Note: the PDK is modified. The flow below ran on IHP SG13G2 with a modified .lib file, in which the cells' delays, pin capacitances and power were randomly rescaled. The results are therefore not those of the original IHP SG13G2. The other PDK files (.lef, .gds, wire RC) are unchanged.

$ cat config.mk
export PLATFORM = ihp-sg13g2
export DESIGN_NAME = tot_readout_ctrl
export DESIGN_NICKNAME = d
export VERILOG_FILES = /design/src/rtl/tot_readout_ctrl.sv
export SDC_FILE = /design/constraint.sdc
export NUM_CORES = 1
export LEC_CHECK = 0
export ABC_AREA = 1
export BUFFER_PORTS_ARGS = -buffer_cell sg13g2_buf_2
export CORE_ASPECT_RATIO = 1.2
export CORE_MARGIN = 35
export CORE_UTILIZATION = 58
export CTS_CLUSTER_DIAMETER = 150
export CTS_CLUSTER_SIZE = 6
export DETAILED_ROUTE_END_ITERATION = 10
export GPL_TIMING_DRIVEN = 0
export LIB_FILES = /design/modified/sg13g2_stdcell_typ_1p20V_25C.lib
export PLACE_DENSITY_LB_ADDON = 0.1
export SLEW_MARGIN = 20
export SYNTH_ARGS = -nofsm -noshare
export SYNTH_HDL_FRONTEND = slang
export SYNTH_SLANG_ARGS = --single-unit
$ cat constraint.sdc
create_clock -name clk -period 1.45 [get_ports clk]
set_input_delay 0.3625 -clock clk [delete_from_list [all_inputs] [get_ports clk]]
set_output_delay 0.3625 -clock clk [all_outputs]
set_load 0.02 [all_outputs]
$ cat src/rtl/tot_readout_ctrl.sv
// Readout sequencer for one TOT encoder channel: hit capture, settle window, result FIFO.
// Optional build macro TOT_ERRCNT_EN enables the saturating encoder-error counter.
module tot_readout_ctrl #(
  parameter int FIFO_DEPTH = 4,
  parameter int SETTLE_CYC = 1
) (
  input  logic        clk,
  input  logic        rst_n,
  input  logic        hit_valid,
  input  logic [31:0] hit_raw,
  input  logic [2:0]  hit_cnt_a,
  input  logic [2:0]  hit_cnt_b,
  output logic        hit_ready,
  output logic [31:0] enc_a,
  output logic [2:0]  enc_counter_a,
  output logic [2:0]  enc_counter_b,
  output logic [2:0]  enc_level,
  output logic [5:0]  enc_offset,
  output logic        enc_sel_raw,
  input  logic [2:0]  enc_coarse,
  input  logic [5:0]  enc_fine,
  input  logic        enc_error,
  input  logic        cfg_we,
  input  logic [9:0]  cfg_wdata,
  output logic        out_valid,
  output logic [9:0]  out_data,
  input  logic        out_ready,
  output logic        busy,
  output logic [7:0]  err_cnt
);

  localparam int AW = (FIFO_DEPTH > 1) ? $clog2(FIFO_DEPTH) : 1;
  localparam int CW = AW + 1;
  localparam logic [CW-1:0] DEPTH_C = CW'(FIFO_DEPTH);

  typedef enum logic [1:0] {IDLE, SETTLE, STORE} state_t;

  state_t          r_state;
  state_t          w_state_next;
  logic [3:0]      r_settle_cnt;
  logic [9:0]      r_shadow;
  logic [9:0]      r_fifo_mem [FIFO_DEPTH];
  logic [AW-1:0]   r_wr_ptr;
  logic [AW-1:0]   r_rd_ptr;
  logic [CW-1:0]   r_count;
  logic            w_accept;
  logic            w_push;
  logic            w_pop;

  assign hit_ready = (r_state == IDLE) && (r_count < DEPTH_C);
  assign w_accept  = hit_valid && hit_ready;
  assign w_push    = (r_state == STORE);
  assign out_valid = (r_count != '0);
  assign w_pop     = out_valid && out_ready;
  assign out_data  = r_fifo_mem[r_rd_ptr];
  assign busy      = (r_state != IDLE);

  always_ff @(posedge clk) begin
    if (!rst_n) r_state <= IDLE;
    else        r_state <= w_state_next;
  end

  always_comb begin
    w_state_next = r_state;
    case (r_state)
      IDLE:    if (w_accept) w_state_next = SETTLE;
      SETTLE:  if (r_settle_cnt <= 4'd1) w_state_next = STORE;
      STORE:   w_state_next = IDLE;
      default: w_state_next = IDLE;
    endcase
  end

  always_ff @(posedge clk) begin
    if (!rst_n)                 r_settle_cnt <= 4'd0;
    else if (w_accept)          r_settle_cnt <= 4'(SETTLE_CYC);
    else if (r_state == SETTLE) r_settle_cnt <= r_settle_cnt - 4'd1;
  end

  // Config is double-buffered: writes land in the shadow, the encoder sees it only per sample.
  always_ff @(posedge clk) begin
    if (!rst_n)      r_shadow <= {1'b0, 6'b000000, 3'b011};
    else if (cfg_we) r_shadow <= cfg_wdata;
  end

  always_ff @(posedge clk) begin
    if (!rst_n) begin
      enc_a         <= 32'hC000_0000;
      enc_counter_a <= 3'b011;
      enc_counter_b <= 3'b010;
      enc_level     <= 3'b011;
      enc_offset    <= 6'b000000;
      enc_sel_raw   <= 1'b0;
    end else if (w_accept) begin
      enc_a         <= hit_raw;
      enc_counter_a <= hit_cnt_a;
      enc_counter_b <= hit_cnt_b;
      enc_level     <= r_shadow[2:0];
      enc_offset    <= r_shadow[8:3];
      enc_sel_raw   <= r_shadow[9];
    end
  end

  always_ff @(posedge clk) begin
    if (w_push) r_fifo_mem[r_wr_ptr] <= {enc_error, enc_coarse, enc_fine};
  end

  always_ff @(posedge clk) begin
    if (!rst_n) begin
      r_wr_ptr <= '0;
      r_rd_ptr <= '0;
      r_count  <= '0;
    end else begin
      if (w_push) r_wr_ptr <= r_wr_ptr + 1'b1;
      if (w_pop)  r_rd_ptr <= r_rd_ptr + 1'b1;
      case ({w_push, w_pop})
        2'b10:   r_count <= r_count + 1'b1;
        2'b01:   r_count <= r_count - 1'b1;
        default: r_count <= r_count;
      endcase
    end
  end

`ifdef TOT_ERRCNT_EN
  logic [7:0] r_err_cnt;
  always_ff @(posedge clk) begin
    if (!rst_n)                                     r_err_cnt <= 8'd0;
    else if (w_push && enc_error && r_err_cnt != 8'hFF) r_err_cnt <= r_err_cnt + 8'd1;
  end
  assign err_cnt = r_err_cnt;
`else
  assign err_cnt = 8'd0;
`endif

endmodule

$ cat ihp-sg13g2_excerpts/config.mk
# Some lines of ihp-sg13g2/config.mk
# A value set with ?= is a default, which the design's own settings replace.
export DONT_USE_CELLS += \
sg13g2_lgcp_1 \
sg13g2_sighold \
sg13g2_slgcp_1 \
sg13g2_dfrbp_2
export IO_PLACER_V ?= Metal2
export IO_PLACER_H ?= Metal3
export CORE_MARGIN ?= 17.5
export PLACE_DENSITY ?= 0.65
export MIN_ROUTING_LAYER    ?= Metal2
export MAX_ROUTING_LAYER    ?= Metal5
$ cat ihp-sg13g2_excerpts/tech.lef
# Some lines of ihp-sg13g2/lef/sg13g2_tech.lef
LAYER Metal1
  TYPE ROUTING ;
  DIRECTION HORIZONTAL ;
  PITCH 0.42 ;
  WIDTH 0.16 ;
END Metal1
LAYER Metal2
  TYPE ROUTING ;
  DIRECTION VERTICAL ;
  PITCH 0.48 ;
  WIDTH 0.20 ;
END Metal2
LAYER Metal3
  TYPE ROUTING ;
  DIRECTION HORIZONTAL ;
  PITCH 0.42 ;
  WIDTH 0.20 ;
END Metal3
LAYER Metal4
  TYPE ROUTING ;
  DIRECTION VERTICAL ;
  PITCH 0.48 ;
  WIDTH 0.20 ;
END Metal4
LAYER Metal5
  TYPE ROUTING ;
  DIRECTION HORIZONTAL ;
  PITCH 0.42 ;
  WIDTH 0.20 ;
END Metal5
# Some lines of ihp-sg13g2/lef/sg13g2_stdcell.lef
SITE CoreSite
  CLASS CORE ;
  SIZE 0.48 BY 3.78 ;
END CoreSite
$ cat ihp-sg13g2_excerpts/setRC.tcl
# Some lines of ihp-sg13g2/setRC.tcl
# kohm/um and pF/um, for estimates until the routed wires are extracted.
set_layer_rc -layer Metal2 -resistance 2.53519E-03 -capacitance 1.69121E-04
set_layer_rc -layer Metal3 -resistance 1.54329E-03 -capacitance 1.82832E-04
set_layer_rc -layer Metal4 -resistance 6.31424E-04 -capacitance 1.66454E-04
set_layer_rc -layer Metal5 -resistance 6.84051E-04 -capacitance 8.57431E-05
set_wire_rc -signal -resistance 2.07259E-03 -capacitance 1.73072E-04
set_wire_rc -clock -resistance 2.48603E-03 -capacitance 1.44812E-04
$ cat ihp-sg13g2_excerpts/modified/cells.lib
/* Modified .lib (not the original IHP SG13G2 values) */
/* Excerpt of the modified library that the flow read. Cells: for some kinds of gate, the type with
   the most total area after synthesis of run 1. Some cells of the worst setup path after synthesis
   of run 1 are included. Delay tables are given for some arcs of that path, cut to the rows and
   columns near its slews and loads. Further tables are examples, with their first few index points
   only. Everything else is left out. */
/* /design/modified/sg13g2_stdcell_typ_1p20V_25C.lib (modified) */
library (sg13g2_stdcell_typ_1p20V_25C) {
  delay_model : table_lookup;
  capacitive_load_unit (1,pf);
  leakage_power_unit : "1pW";
  time_unit : "1ns";
  voltage_unit : "1V";
  input_threshold_pct_fall : 50;
  input_threshold_pct_rise : 50;
  nom_voltage : 1.2;
  output_threshold_pct_fall : 50;
  output_threshold_pct_rise : 50;
  slew_lower_threshold_pct_fall : 20;
  slew_lower_threshold_pct_rise : 20;
  slew_upper_threshold_pct_fall : 80;
  slew_upper_threshold_pct_rise : 80;
  power_lut_template (POWER_7x7ds1) {
    variable_1 : input_transition_time;
    variable_2 : total_output_net_capacitance;
  }
  lu_table_template (TIMING_DELAY_7x7ds1) {
    variable_1 : input_net_transition;
    variable_2 : total_output_net_capacitance;
  }
  power_lut_template (passive_POWER_7x1ds1) {
    variable_1 : input_transition_time;
  }
  cell (sg13g2_a21oi_1) {
    area : 9.072;
    cell_leakage_power : 64.1071;
    pin (Y) {
      direction : "output";
      function : "!((A1*A2)+B1)";
      timing () {
        related_pin : "A1";
        timing_sense : negative_unate;
        timing_type : combinational;
        cell_rise (TIMING_DELAY_7x7ds1) {
          index_1 ("0.0186, 0.0966, 0.174");
          index_2 ("0.001, 0.0234, 0.039");
          values ( \
            "0.0455029, 0.173342, 0.260674", \
            "0.0704684, 0.204827, 0.29257", \
            "0.0841345, 0.231298, 0.320158" \
          );
        }
      }
      internal_power () {
        related_pin : "B1";
        rise_power (POWER_7x7ds1) {
          index_1 ("0.0186, 0.0966");
          index_2 ("0.001, 0.0234");
          values ( \
            "0.00224888, 0.00269757", \
            "0.00218927, 0.00244801" \
          );
        }
      }
    }
    pin (A1) {
      direction : "input";
      capacitance : 0.00379754;
    }
    pin (A2) {
      direction : "input";
      capacitance : 0.00384236;
    }
    pin (B1) {
      direction : "input";
      capacitance : 0.00362665;
    }
  }
  cell (sg13g2_buf_1) {
    area : 7.2576;
    cell_leakage_power : 92.6663;
    pin (X) {
      direction : "output";
      function : "A";
      timing () {
        related_pin : "A";
        timing_sense : positive_unate;
        timing_type : combinational;
        cell_rise (TIMING_DELAY_7x7ds1) {
          index_1 ("0.0186, 0.0966");
          index_2 ("0.001, 0.0234, 0.039");
          values ( \
            "0.0382697, 0.0887925, 0.122346", \
            "0.0638902, 0.114906, 0.148514" \
          );
        }
      }
    }
    pin (A) {
      direction : "input";
      capacitance : 0.00221812;
    }
  }
  cell (sg13g2_dfrbpq_1) {
    area : 48.9888;
    cell_leakage_power : 403.308;
    pin (Q) {
      direction : "output";
      function : "IQ";
      timing () {
        related_pin : "CLK";
        timing_sense : non_unate;
        timing_type : rising_edge;
        cell_rise (TIMING_DELAY_7x7ds1) {
          index_1 ("0.0186, 0.0966");
          index_2 ("0.001, 0.0234, 0.039");
          values ( \
            "0.162564, 0.230418, 0.275467", \
            "0.201638, 0.27009, 0.315259" \
          );
        }
      }
    }
    pin (CLK) {
      direction : "input";
      capacitance : 0.0034344;
      internal_power () {
        rise_power (passive_POWER_7x1ds1) {
          index_1 ("0.0186, 0.0966");
          values ( \
            "0.0145818, 0.0140719" \
          );
        }
      }
    }
    pin (D) {
      direction : "input";
      capacitance : 0.00176033;
    }
    pin (RESET_B) {
      direction : "input";
      capacitance : 0.00630746;
    }
    ff (IQ,IQN) {
      clear : "RESET_B'";
      clocked_on : "CLK";
      next_state : "D";
    }
  }
  cell (sg13g2_inv_1) {
    area : 5.4432;
    cell_leakage_power : 39.062;
    pin (Y) {
      direction : "output";
      function : "!(A)";
      timing () {
        related_pin : "A";
        timing_sense : negative_unate;
        timing_type : combinational;
        cell_rise (TIMING_DELAY_7x7ds1) {
          index_1 ("0.0186, 0.0966");
          index_2 ("0.001, 0.0234, 0.039");
          values ( \
            "0.0205647, 0.0848969, 0.128137", \
            "0.0398334, 0.127379, 0.172342" \
          );
        }
      }
    }
    pin (A) {
      direction : "input";
      capacitance : 0.00361299;
    }
  }
  cell (sg13g2_nand2_1) {
    area : 7.2576;
    cell_leakage_power : 55.247;
    pin (Y) {
      direction : "output";
      function : "!(A*B)";
      timing () {
        related_pin : "A";
        timing_sense : negative_unate;
        timing_type : combinational;
        cell_rise (TIMING_DELAY_7x7ds1) {
          index_1 ("0.0186, 0.0966");
          index_2 ("0.001, 0.0234, 0.039");
          values ( \
            "0.0206734, 0.0790429, 0.118387", \
            "0.0397721, 0.117857, 0.158605" \
          );
        }
      }
    }
    pin (A) {
      direction : "input";
      capacitance : 0.00331882;
    }
    pin (B) {
      direction : "input";
      capacitance : 0.00342484;
    }
  }
  cell (sg13g2_nor2_1) {
    area : 7.2576;
    cell_leakage_power : 54.7295;
    pin (Y) {
      direction : "output";
      function : "!(A+B)";
      timing () {
        related_pin : "A";
        timing_sense : negative_unate;
        timing_type : combinational;
        cell_rise (TIMING_DELAY_7x7ds1) {
          index_1 ("0.0186, 0.0966, 0.174");
          index_2 ("0.001, 0.0234");
          values ( \
            "0.0545323, 0.224792", \
            "0.0852938, 0.265252", \
            "0.102008, 0.300555" \
          );
        }
      }
    }
    pin (A) {
      direction : "input";
      capacitance : 0.00288865;
    }
    pin (B) {
      direction : "input";
      capacitance : 0.00277311;
    }
  }
  cell (sg13g2_o21ai_1) {
    area : 9.072;
    cell_leakage_power : 93.7136;
    pin (Y) {
      direction : "output";
      function : "!((A1+A2)*B1)";
      timing () {
        related_pin : "A1";
        timing_sense : negative_unate;
        timing_type : combinational;
        cell_fall (TIMING_DELAY_7x7ds1) {
          index_1 ("0.0966, 0.174");
          index_2 ("0.001, 0.0234, 0.039");
          values ( \
            "0.0819977, 0.197742, 0.270743", \
            "0.100672, 0.231054, 0.306939" \
          );
        }
      }
      timing () {
        related_pin : "A2";
        timing_sense : negative_unate;
        timing_type : combinational;
        cell_rise (TIMING_DELAY_7x7ds1) {
          index_1 ("0.0186, 0.0966");
          index_2 ("0.001, 0.0234");
          values ( \
            "0.0655019, 0.242328", \
            "0.0984451, 0.282231" \
          );
        }
      }
      internal_power () {
        related_pin : "B1";
        rise_power (POWER_7x7ds1) {
          index_1 ("0.0186, 0.0966");
          index_2 ("0.001, 0.0234, 0.039");
          values ( \
            "0.00234755, 0.00305944, 0.00304888", \
            "0.00213496, 0.00273227, 0.00278629" \
          );
        }
      }
    }
    pin (A1) {
      direction : "input";
      capacitance : 0.00337155;
    }
    pin (A2) {
      direction : "input";
      capacitance : 0.0033406;
    }
    pin (B1) {
      direction : "input";
      capacitance : 0.00320963;
    }
  }
  cell (sg13g2_tiehi) {
    area : 7.2576;
    cell_leakage_power : 55.1628;
    pin (L_HI) {
      direction : "output";
      function : "1";
    }
  }
}
# results with the modified .lib
Word level (Yosys, flattened, before mapping)
Memories as Yosys holds them, arrays and structs flattened. A register that Yosys moved wholly into a read port is not among the register bits.
Cells that the tools add are included.
{"block": "word_totals", "register_bits": 71, "memories": 1, "output_inout_bits": 69, "input_bits": 63, "ramBits": 40}
{"block": "classes", "bitwise": 1, "reduce_logical": 10, "magnitude_cmp": 2, "n_eq_ne": 6, "mux": 10, "addsub": 5}
{"memory": "r_fifo_mem", "depth": 4, "width": 10, "rd": 1, "rd_ports_with_merged_regs": 1, "wr": 1, "line": "42", "source": "logic [9:0] r_fifo_mem [FIFO_DEPTH];"}
{"cell": "$mux 2", "n": 4}
{"cell": "$pmux 3 s2", "n": 1}
{"cell": "$reduce_bool 2->1", "n": 3}
{"cell": "$add 2x1->2 const B", "n": 2}
{"cell": "$eq 2x1->1 const B", "n": 2}
{"cell": "$eq 2x2->1 const B", "n": 2}
{"cell": "$le 4x1->1 const B", "n": 1}
{"cell": "$mux 1", "n": 4}
{"cell": "$ne 2x2->1 const B", "n": 2}
{"cell": "$pmux 2 s2", "n": 1}
{"cell": "$sub 4x1->4 const B", "n": 1}
{"cell": "$add 3x1->3 const B", "n": 1}
{"cell": "$logic_and 1x1->1", "n": 3}
{"cell": "$lt 3x3->1 const B", "n": 1}
{"cell": "$reduce_bool 3->1", "n": 1}
{"cell": "$sub 3x1->3 const B", "n": 1}
{"cell": "$logic_not 2->1", "n": 1}
{"cell": "$reduce_and 2->1", "n": 1}
{"cell": "$reduce_or 2->1", "n": 1}
{"cell": "$not 1->1", "n": 1}

Longest topological paths before layout
Gate-level depths: netlist of run 1.
{"block": "logic_depth", "ltp_word": 5, "ltp_mapped": 9, "mapped_depth_nobuf": 9}

Worst setup path after synthesis of run 1
Ideal clock, no wire load.
{"block": "synth_path", "path_kind": "register to output", "startpoint": "reg (tool-made name)", "endpoint": "out out_data[0]", "required_ns": 1.087, "path_slack_ns": 0.422, "stages_incl_launch_ff": 5, "arrival_ns": 0.665, "cell_sequence": "dfrbpq_1 > buf_1 > buf_1 > o21ai_1 > o21ai_1"}
{"element": "to (decl)", "line": "26", "source": "output logic [9:0] out_data,"}

Cells and area after synthesis of run 1, for the excerpt's cell types
{"lib_cell": "dfrbpq_1", "n": 113, "area_um2": 5535.7}
{"lib_cell": "o21ai_1", "n": 114, "area_um2": 1034.2}
{"lib_cell": "a21oi_1", "n": 78, "area_um2": 707.6}
{"lib_cell": "inv_1", "n": 88, "area_um2": 479.0}
{"lib_cell": "nand2_1", "n": 61, "area_um2": 442.7}
{"lib_cell": "buf_1", "n": 28, "area_um2": 203.2}
{"lib_cell": "nor2_1", "n": 15, "area_um2": 108.9}
{"lib_cell": "tiehi", "n": 1, "area_um2": 7.3}
{"lib_cell": "other types (14)", "n": 64, "area_um2": 662.3}
{"lib_cell": "all cells", "n": 562, "area_um2": 9180.9}

Cell delays on the worst setup path before layout of run 1
Ideal clock, no wire load.
{"block": "synth_path_start", "path_kind": "register to output", "launch_clk_at_ns": 0.0000}
{"lib_cell": "dfrbpq_1", "pins": "CLK->Q", "edges": "rise->rise", "in_slew_ns": 0.0000, "fanout": 1, "output_load_pF": 0.0022, "arc_delay_ns": 0.1570, "out_arrival_ns": 0.1570}
{"lib_cell": "buf_1", "pins": "A->X", "edges": "rise->rise", "in_slew_ns": 0.0228, "fanout": 4, "output_load_pF": 0.0090, "arc_delay_ns": 0.0577, "out_arrival_ns": 0.2147}
{"lib_cell": "buf_1", "pins": "A->X", "edges": "rise->rise", "in_slew_ns": 0.0359, "fanout": 10, "output_load_pF": 0.0347, "arc_delay_ns": 0.1189, "out_arrival_ns": 0.3336}
{"lib_cell": "o21ai_1", "pins": "A1->Y", "edges": "rise->fall", "in_slew_ns": 0.1150, "fanout": 1, "output_load_pF": 0.0032, "arc_delay_ns": 0.0979, "out_arrival_ns": 0.4315}
{"lib_cell": "o21ai_1", "pins": "A2->Y", "edges": "fall->rise", "in_slew_ns": 0.0548, "fanout": 1, "output_load_pF": 0.0200, "arc_delay_ns": 0.2335, "out_arrival_ns": 0.6650}
{"block": "synth_capture", "arrival_ns": 0.6650, "required_ns": 1.0875, "path_slack_ns": 0.4225}

# results with the modified .lib
==> results.txt, run 1 <==
* Status: complete, but fails checks
- Failing checks: fanout limit
- Post-detailed-route count of antenna-violating nets: 0
* Highest net fanout along the worst path: 8
* Shortest clock period the worst path allows after layout: 1382 ps
- The number of placed instances, taps included, is 833.
* Die outline area: 38420 sq um
* Hold Startpoint: cfg_we
- Excluding fillers, the count of instances in the completed layout stands at 896.
- Part of the cycle the worst path needs: a little over nine tenths
- Capture point of the worst reg-to-reg path: enc_a[22]$_SDFFE_PN0P_
- Master cell of the clock root buffer: buf_4
* Total of warnings raised by yosys: 1
- Cell leakage power: 223.2 nW
- Area of all placed cells without fillers: between 10000 and 15000 sq um
- Buffers placed on the I/O ports in this run total 121.
- Metal2 wire length: 11.75 mm
- Estimated wirelength of the detail-placed design: 18.02 mm
* Number of nets in the layout: between 900 and 1000
- Count of final setup violators: 0
- Entering global routing, the biggest net connects 17 pins.
- Summed over all nets, wire length on Metal3 after detailed routing comes to 9.869 mm.
- Gpl congestion: 0.5870
* Max_cap viols: 0
- Post-synthesis instance area: 9181 sq um
- Cell type contributing the most total cell area after synthesis: dfrbpq_1
* Pins over their fanout limit: 1
- The worst pin sits at a relative slew slack of 91.61%.
- Worst IR drop on VDD: 18780 uV
- During I/O placement, the number of pins put on the boundary was 132.
- Critical path launch point type: register
* Synth cell types: 22
- Top achievable clock speed: 723.7 MHz
* Tap cell count: 0
- Router iterations before antenna repair: 5
- The later pin in the worst-skew pair is clocked with a latency of 310 ps.
- At the pin with the least slew margin, the transition time is 210.5 ps.
- In this run, the number of DRC markers left after iteration 0 of detailed routing was between 200 and 300.
* Clock tree from TritonCTS: done
* Vias per cell: 5.271
- Between clock sinks in the finished design, the worst skew comes to between 6 and 7 ps.
* Number of filler cells placed in the layout: ~600
- Wire length of the first global-routing pass: about 34 mm
- Buffers inserted during post-CTS setup optimization: 0
- Average size of a mapped cell: 16.34 sq um
* Post-route DRC violation count: 0
* Count of vias placed by the detailed router: 4723
* Std-Cell Core Area: 15180 sq um
- Number of antenna violations at the first check in global routing: 0
- Metal4 Routed Length: 1.293 mm
- Final core occ: 81.79%
- Fraction of post-synthesis cell area in the top cell type by area: 60.30%
- Clock tree synthesis found a total of 113 sinks.
- Summing internal, switching and leakage power gives 11.36 mW.
* Worst EP required: 1090 ps
- Count of final hold-check violations: 0
* Final max-slew violation count: 0
* Register clock-pin slew on the reported worst setup and hold paths: around 30 ps
- Dividing the detail-routed wire length by the instance count gives between 20 and 30 um.
- The number of clock buffers added by TritonCTS is 49.
* Tightest Hold Check Type: primary input to register
* Worst hold path endpoint: r_shadow[4]$_SDFFE_PN0P_
* Worst hold margin: approximately 200 ps
- From bottom edge to top edge, the die measures 207.8 um.
- The clock passes through at most 3 buffers.
- Setup slack after layout: 68.16 ps
- Number of placement rows: 35
- R2r setup slk: ~140 ps
* Number of standard cells after synthesis: approximately 560
- Instance count along the most critical hold path: 2
* Start of the worst register-to-register path: r_state[0]$_SDFFE_PN0P_
- Reg2Reg Depth: 11
- Global-route usage over all layers: 7.995%
* Total placed instance area: around 11000 sq um
* Arrival time of data at the critical path endpoint: 1020 ps
- The number of global-route vias before repair was ~4800.
- Global routing finished with a remaining overflow of 0.
- Final TNS setup: 0 ps
- The critical path in this run is classified as register to primary output.
* Die Width: approximately 180 um
- Wires add up to 22.94 mm.
- CTS built an H-tree with a depth of 5.
- The post-route netlist has 24.33% of its cells at a drive strength greater than 1.
- The repair_antennas step left the layout with diodes totalling 0.
- Setup repair after global routing missed its margin: false
* Starting density of the core: 60.49%
- In this run, synthesis produced a sequential element count of approximately 110.
- Power spread over the standard cell area amounts to 914.7 nW/um^2.
* Setup slack after placement: -38.50 ps
- Compared with the post-synthesis result, the final layout area differs by 35.22%.
* Area contributors post-synth: dfrbpq_1, o21ai_1, a21oi_1
- The share of the Yosys chip area taken by registers is roughly 60%.
- STA classifies the critical path endpoint as a primary output.
## registers in the layout, indices dropped and copies added (netlist names), named ones only
name and cells:
enc_sel_raw 1, enc_counter_b 3, r_count 3, r_fifo_mem 40, enc_level 3, r_rd_ptr 2
enc_offset 6, r_shadow 10, r_state 2, r_settle_cnt 4, enc_counter_a 3, enc_a 32
r_wr_ptr 2
## logic make-up after synthesis
group	Yosys count	share of synthesized area, %
AOI/OAI and AO/OA	192	18.97
buffers and inverters	134	9.881
DFF	113	60.30
other	2	0.1581
and+or+nand+nor	121	10.69
## layout by cell type, fill, tap and decap left out, drive strengths merged
master and instances:
nand4 1, nor3 1, nor2 20, nand2b 4, a21oi 78, nand2 67
inv 108, tielo 8, buf 241, nor2b 10, o21ai 114, dfrbpq 113
nand3 18, tiehi 113
## area by class of cell
type,instances,area (sq um),share of cell area (%)
timing repair buffer,152,1406,11.33
buffer,40,373.8,3.011
multi-input combinational,313,2747,22.13
tie,121,878.2,7.074
clock inverter,15,81.65,0.6577
inverter,93,533.4,4.297
clock buffer,49,856.4,6.899
sequential,113,5538,44.61
## power by group
group          internal (mW)  total (mW)  switching, mW
registers               6.09        6.24          0.149
clock network           2.35        3.41           1.05
logic                  0.798        1.71          0.908
## metal layers
metal / global-route usage [%] / vias up / part of all wire (%)
Metal4: 0.2426 / 3 / 5.6
Metal3: 12.40 / 192 / 43
Metal2: 20.20 / 2094 / 51
Metal5: 0 / - / 0.11
Metal1: - / 2434 / -
## worst max-delay path by stage
stage	end	start	slack (ps)	cells past startpoint
after detailed placement	enc_a[22]$_SDFFE_PN0P_	r_state[0]$_SDFFE_PN0P_	-40	11
after global routing	out_data[5]	register	2	5
after global placement	out_data[3]	register	310	5
after CTS	out_data[3]	register	2	6
after floorplan	out_data[0]	register	420	4
final	out_data[1]	register	70	5
## critical path, cell delays in order (launching register included)
cell and delay, ps:
dfrbpq_1 190, buf_1 90, buf_4 110, o21ai_1 60
o21ai_1 140, buf_2 120
## timing repair
item / in CTS / in global routing
pin swaps: 2 / 4
setup endpoints to repair: 17 / 12
hold buffers: 0 / 0
endpoints found under the hold margin: 0 / 0
resized for setup: 17 / 12
## synthesized netlist by cell type
cell and instances:
nand2_2 6, buf_2 5, nor3_1 1, nand2_1 61, tielo 1, nand4_1 1
nor2_1 15, inv_4 2, inv_2 2, nand3_1 18, o21ai_1 114, buf_8 1
nor2_2 5, a21oi_1 78, inv_1 88, dfrbpq_1 113, nor2b_1 10, buf_4 7
buf_1 28, inv_8 1, nand2b_1 4, tiehi 1
(Power assumes the default switching activity.)
==> inputs of run 2 (changes only) <==
--- a/config.mk
+++ b/config.mk
@@ -9,7 +9,7 @@
 export BUFFER_PORTS_ARGS = -buffer_cell sg13g2_buf_2
 export CORE_ASPECT_RATIO = 1.2
 export CORE_MARGIN = 35
-export CORE_UTILIZATION = 58
+export CORE_UTILIZATION = 54
 export CTS_CLUSTER_DIAMETER = 150
 export CTS_CLUSTER_SIZE = 6
 export DETAILED_ROUTE_END_ITERATION = 10
# results with the modified .lib
==> run 2 against run 1 <==
  * Flip-flop and latch count unchanged
  * The flow still finishes with violations (fanout limit)
  * Die area up 4.7%
  * First-iteration DRC count down 13%
  * Critical path depth up 2
  * Non-clock buffer count up 1
  * Critical endpoint is now out_data[7]
  * Worst hold slack better by 54 ps
  * Cell count up 0.11%
  * Clock skew up 2.0 ps
  * Critical path type unchanged
  * Largest cell class unchanged
==> results.txt, run 2 (synthesis results as in run 1) <==
- The repair_antennas step left the layout with diodes totalling 0.
* Top achievable clock speed: between 700 and 800 MHz
- Pins over their fanout limit: 1
- In the global route stage, Metal4 resource usage came out at 0.2931%.
- The largest individual stage delay along the critical path comes from the cell dfrbpq_1.
* Post-Route Skew: 8.384 ps
- Biggest registers after layout: r_fifo_mem x40, enc_a x32, r_shadow x10
* Post-route DRC violation count: 0
- IR analysis of the VDD net gives a maximum drop of 16850 uV.
- Part of the cycle the worst path needs: a little over nine tenths
- Cell leakage power: 278.0 nW
- Starting density of the core: 55.37%
- TritonCTS created roughly 50 clock buffers.
* Busiest metal layer after global routing: Metal2
* Max_cap viols: 0
- The first global-routing pass estimated 33.68 mm of wire.
- Most common cell after layout, fill and taps aside: buf_2
* Total number of clock tree sinks: between 100 and 150
- Setup total negative slack on the finished layout was measured at 0 ps.
- The hold violation count in the final report was 0.
* Largest stage delay, worst path: 170 ps
- Final core occ: 78.38%
* Failing checks: fanout limit
- Summed over all layers, the global routing overflow is 0.
- STA classifies the critical path startpoint as a register.
- The final number of max-transition violations came to 0.
- Clock tree from TritonCTS: done
- Number of global-route vias before repair: 4696
- Along the worst path, the maximum fanout reaches 8.
- H-tree depth reported by CTS: 5
* Total wire length after detailed routing: ~23 mm
- The die covers 40230 sq um.
* Top-Level Pins: 132
- Power per Cell Area: around 1100 nW/um^2
- Data on the critical path arrives at its endpoint at around 1000 ps.
- The library cells used most frequently in the layout, excluding fill and tap cells, are buf_2, o21ai_1, dfrbpq_1, tiehi, inv_1.
- Shortest clock period the worst path allows after layout: roughly 1400 ps
- Worst EP required: between 1000 and 1500 ps
- Worst hold margin: between 200 and 300 ps
- The worst setup path is of the register to primary output kind.
* Count of final setup violators: 0
- Area growth from synthesis to layout: 41.56%
- Post-detailed-route count of antenna-violating nets: 0
- The initialized floorplan defines 37 standard-cell rows.
- Router iterations before antenna repair: 5
- Vias per cell: 5.118
* Tap cell count: 0
- The HPWL after detailed placement is about 18 mm.
- Global-route usage over all layers: 7.522%
- Global routing consumed, on the Metal3 layer, 10.95% of the routing resources.
* Count of vias placed by the detailed router: 4591
- In this run, the number of DRC markers left after iteration 0 of detailed routing was 253.
* Critical path endpoint category: primary output
- The die is 212.8 um tall.
* Maximum count of clock buffers along a single path: 3
* Setup repair after global routing missed its margin: true
- The root buffer cell chosen for the clock tree is buf_8.
- Once routing completed, OpenROAD measured the worst setup slack at 52.59 ps.
- Number of nets in the layout: roughly 950
* Per-cell routed wire length: 25.32 um
- Cell Chain, Critical Path: buf_1 > buf_1 > buf_4 > a21oi_1 > o21ai_1 > o21ai_1 > buf_2
* Total placed cells including tap cells: roughly 830
- Die Width: approximately 190 um
- The number of antenna violations at the first check in global routing came to 0.
* Proportion of layout cells with a drive suffix above 1: 23.41%
* Status: complete, but fails checks
- Once layout is complete, the cells apart from fillers number 897.
- Pin count of the biggest net entering global routing: 17
* Transition time of the tightest slew-check pin: 195.1 ps
* Tightest Hold Check Type: primary input to register
- More flip-flops sit in one register than any other, and that register is r_fifo_mem.
- Setup slack after placement: -51.03 ps
- At the end of routability-driven placement, the weighted congestion stood at 0.5748.
- Max reg flops: 40
- In the global route stage, Metal2 resource usage came out at around 20%.
* PortBufs: around 120
* Register clock-pin slew on the reported worst setup and hold paths: 20 ps
* Std-Cell Core Area: 16580 sq um
* Latest clock arrival within the worst-skew pair: 270 ps
- Worst max-slew margin expressed relative to the limit: 92.22%
==> run 2: cell types whose count changed in the layout (fill, tap and decap cells not counted), sizes merged <==
cell	change
buf	+1
==> run 2: final timing paths <==
check / startpoint / endpoint / slack [ps] / cells past startpoint
max: register / out_data[7] / 50 / 7
min: cfg_wdata[2] / r_shadow[2]$_SDFFE_PN0P_ / 260 / 3
max reg2reg: r_state[0]$_SDFFE_PN0P_ / enc_a[21]$_SDFFE_PN0P_ / 150 / 11
min reg2reg: enc_counter_a[2]$_SDFFE_PN0P_ / enc_counter_a[2]$_SDFFE_PN0P_ / 300 / 2
==> run 2: cell type report <==
cell class | instances | area, sq um
Buffer | 41 | 377.4
Inverter | 93 | 533.4
Timing Repair Buffer | 152 | 1359
Multi-Input combinational cell | 313 | 2727
Sequential cell | 113 | 5536
Tie cell | 121 | 878.2
Fill cell | 711 | 3585
Clock inverter | 15 | 81.65
Clock buffer | 49 | 1504
==> run 2: critical path: cells and delay by family (launching register included) <==
family | cells | cell delay [ps]
flops | 1 | 170
buf+inv | 4 | 370
compound gates | 3 | 240
==> run 2: timing repair <==
action | CTS | global route
setup buffers | 0 | 0
pin swaps | 0 | 2
hold endpoints to repair | 0 | 0
cloned | 0 | 0
setup endpoints to repair | 16 | 16
hold buffers | 0 | 0
gates resized for setup | 6 | 9
==> run 2: report_power, final <==
part / switching (mW) / internal (mW)
logic: 0.887 / 0.746
clock network: 1.34 / 4.64
registers: 0.144 / 6.10
==> run 2: layer usage <==
metal | vias up | routed length, um
Metal2 | 2024 | 12300
Metal5 | - | 0
Metal4 | 0 | 1168
Metal3 | 132 | 9244
Metal1 | 2435 | -
==> run 2: per-stage QoR <==
stage,instance area [sq um],power [mW]
5_1_grt,13000,14.23
3_3_place_gp,11140,7.760
3_5_place_dp,11370,7.862
2_1_floorplan,10040,7.196
4_1_cts,12970,13.88
6_report,13000,13.86
==> inputs of run 3 (changes only) <==
==> constraint.sdc (replaced) <==
create_clock -name clk -period 1.38 [get_ports clk]
set_input_delay 0.345 -clock clk [delete_from_list [all_inputs] [get_ports clk]]
set_output_delay 0.345 -clock clk [all_outputs]
set_load 0.02 [all_outputs]
# results with the modified .lib
==> run 3 against run 2 <==
  * Count of clock-buffer cells in the layout unchanged
  * Sequential share of layout area decreased by 0.14 points
  * Cell area increased by 0.36%
  * Combinational power rose by 8%
  * Global-route usage hardly changed
  * Core utilization is 0.28 points higher
  * The flow still finishes with violations (fanout limit)
  * Worst hold slack lost 16 ps
  * Wire length is 0.81% higher
  * Register-to-register slack got worse by 40 ps
  * Setup slack better by 7.1 ps
  * Clock power is 5.2% higher
  * Largest power group unchanged
==> results.txt, run 3 (synthesis results as in run 1) <==
- The run finished, with violations left.
- Failing checks: fanout limit
* Combinational fraction of design power: 12.0%
- Setup violations remaining at the end of the flow were counted as 0.
- After detailed routing, no signal wire sits above Metal5.
- Setup Crit Path Kind: register to primary output
* Worst max-slew margin expressed relative to the limit: 92.09%
* Metal4 Routed Length: 1.353 mm
- The analysis attributes to net switching a power of about 2.5 mW.
- Tap cell count: 0
- Before CTS, the worst setup slack after placement is -112.7 ps.
- For the worst-skew pair, the clock arrives at the later sink with an insertion delay of 260 ps.
- Of the available clock period, the critical path in the final layout requires between 90% and 100%.
- Buffers and inverters on the worst path: 3
* Largest stage delay, worst path: around 200 ps
- Summed over all nets, wire length on Metal3 after detailed routing comes to between 9 and 10 mm.
- Per report_power, the clock group accounts for 43.0% of the total.
- Post-route DRC violation count: 0
- Wire length of the first global-routing pass: 33.77 mm
* Worst EP required: 1030 ps
* Arrival time of data at the critical path endpoint: a little under 1000 ps
* Power per Cell Area: roughly 1100 nW/um^2
- Final max-slew violation count: 0
* Start of the worst register-to-register path: r_state[0]$_SDFFE_PN0P_
- The tree is rooted in a buf_8.
- Area of all placed cells without fillers: 13040 sq um
- Most flops, register: r_fifo_mem
- The die covers 40230 sq um.
- Final TNS setup: 0 ps
- The max-fanout violation count is 1.
* Global-route usage over all layers: 7.541%
- Total placed instance area: 11370 sq um
* Most frequent cells in the layout: buf_2, o21ai_1, tiehi
* Number of antenna violations at the first check in global routing: 0
- Post-detailed-route count of antenna-violating nets: 0
- The startpoint identified for the worst hold timing path is cfg_we.
- Measured along the x axis, the die boundary spans 189.0 um.
- Of all nets on the critical path, the largest fanout is 8.
- On the final layout, the worst hold slack is roughly 240 ps.
- Maximum count of clock buffers along a single path: 3
- For this run, the top clock speed supported by timing is 757.4 MHz.
- Proportion of layout cells with a drive suffix above 1: 24.44%
* Setup slack after layout: 59.73 ps
* Number of filler cells placed in the layout: 712
* Number of CTS-inserted buffers: between 40 and 50
- The congestion estimate from routability-driven global placement came to 0.5748.
* Transition time of the tightest slew-check pin: roughly 200 ps
- Critical path launch point type: register
- TritonCTS built the clock tree.
- After detailed placement, the design holds a cell count of 833.
- Switching part of the total: 17.14%
- In this design, the largest share of critical-path delay is due to buffers and inverters.
- Number of violations reported at the end of detailed-routing iteration 0: 282
- Cell leakage power: 274.8 nW
- Sum of internal, switching and leakage power: 14.62 mW
- Internal portion of total power: 12.12 mW
- Max-cap violations in this run came to 0.
- The repair_antennas step left the layout with diodes totalling 0.
- Per-cell routed wire length: 25.56 um
- Vias per cell: 5.181
- Part of the power in registers: 45.0%
- Total number of clock tree sinks: 113
* Std-Cell Core Area: around 17000 sq um
* Slowest cell on crit path: dfrbpq_2
- The worst setup path is captured at a primary output.
* Total wire length after detailed routing: roughly 23 mm
- Pin count of the biggest net entering global routing: 17
* PortBufs: 121
- The first TritonRoute pass finished after 4 iterations.
- The H-tree was split into 5 levels.
- Number of nets in the layout: 946
- For this run, the number of standard cells in the final layout without fillers is 896.
- Leaving out fill and tap cells, the most frequent cell in the layout is buf_2.
- Number of placement rows: 37
* Most common cell on crit path: o21ai_1
* Cell Chain, Critical Path: buf_1 > buf_4 > o21ai_1 > o21ai_1 > buf_2
* Count of final hold-check violations: 0
- The number of global-route vias before repair was 4690.
- Starting density of the core: 55.37%
- Register clock-pin slew on the reported worst setup and hold paths: 20 ps
- Max reg flops: 40
* Count of vias placed by the detailed router: between 4000 and 5000
- Shortest clock period the worst path allows after layout: 1320 ps
- Global routing finished with a remaining overflow of 0.
- The largest registers in the layout are r_fifo_mem x40, enc_a x32, r_shadow x10.
- At the end of the flow the core is filled with cells to 78.66%.
- Pin placement for this block handled approximately 130 I/O pins.
- Area growth from synthesis to layout: 42.07%
* Metal2 wire length: 12.36 mm
- Die H: 212.8 um
- The wire-length estimate of the detail-placed layout is 17.86 mm.
* Tightest Hold Check Type: primary input to register
- VDD sags by at most 17760 uV.
- Post-Route Skew: 3.236 ps
## run 3: changes by cell type in the layout (fill, tap and decap cells not counted)
cell | before | now
buf_1 | 49 | 45
nor2b_2 | 1 | 6
buf_2 | 132 | 133
buf_8 | 34 | 36
nor2b_1 | 9 | 4
dfrbpq_2 | 0 | 1
dfrbpq_1 | 113 | 112
## run 3: worst register-to-register path: stages (launching register included)
cell and delay (ps):
dfrbpq_1 220, nor2_2 100, inv_2 50, nor2_2 100
nand2_2 60, buf_8 60, buf_2 120, buf_4 90
buf_2 90, buf_4 70, buf_2 90, a21oi_1 90
## run 3: final timing paths
path                                                       to  slack (ps)  cells past startpoint
worst min-delay path                 r_shadow[3]$_SDFFE_PN0P_         240                      2
worst max register to register         enc_a[24]$_SDFFE_PN0P_         110                     11
worst min register to register  enc_counter_a[2]$_SDFFE_PN0P_         300                      2
worst max-delay path                              out_data[9]          60                      5
## run 3: routing by layer
metal,global-route usage (%),up-vias
Metal5,0,-
Metal2,20.14,2031
Metal3,10.93,174
Metal1,-,2433
Metal4,0.08684,4
## run 3: power groups by stage
stage               combinational (mW)  clock [mW]  sequential (mW)
finish                            1.76        6.29             6.57
CTS                               1.72        6.32             6.56
global placement                  1.58           0             6.58
floorplan                        0.925           0             6.64
global route                      1.91        6.49             6.60
detailed placement                1.67           0             6.59
## run 3: what timing repair did
item                                    CTS  global route
hold buffers                              0             0
gates resized for setup                  13            14
endpoints found under the setup margin   16            16
pin swaps                                 1             2
setup buffers                             0             0
## run 3: layout make-up
class | instances | area (sq um) | area share [%]
flip-flops and latches | 113 | 5538 | 42.45
multi-input cells | 313 | 2745 | 21.05
clock buffers | 49 | 1504 | 11.53
repair buffers | 152 | 1375 | 10.54
tie cells | 121 | 878.2 | 6.733
inverters | 93 | 533.4 | 4.090
plain buffers | 40 | 388.3 | 2.977
clock inverters | 15 | 81.65 | 0.6260
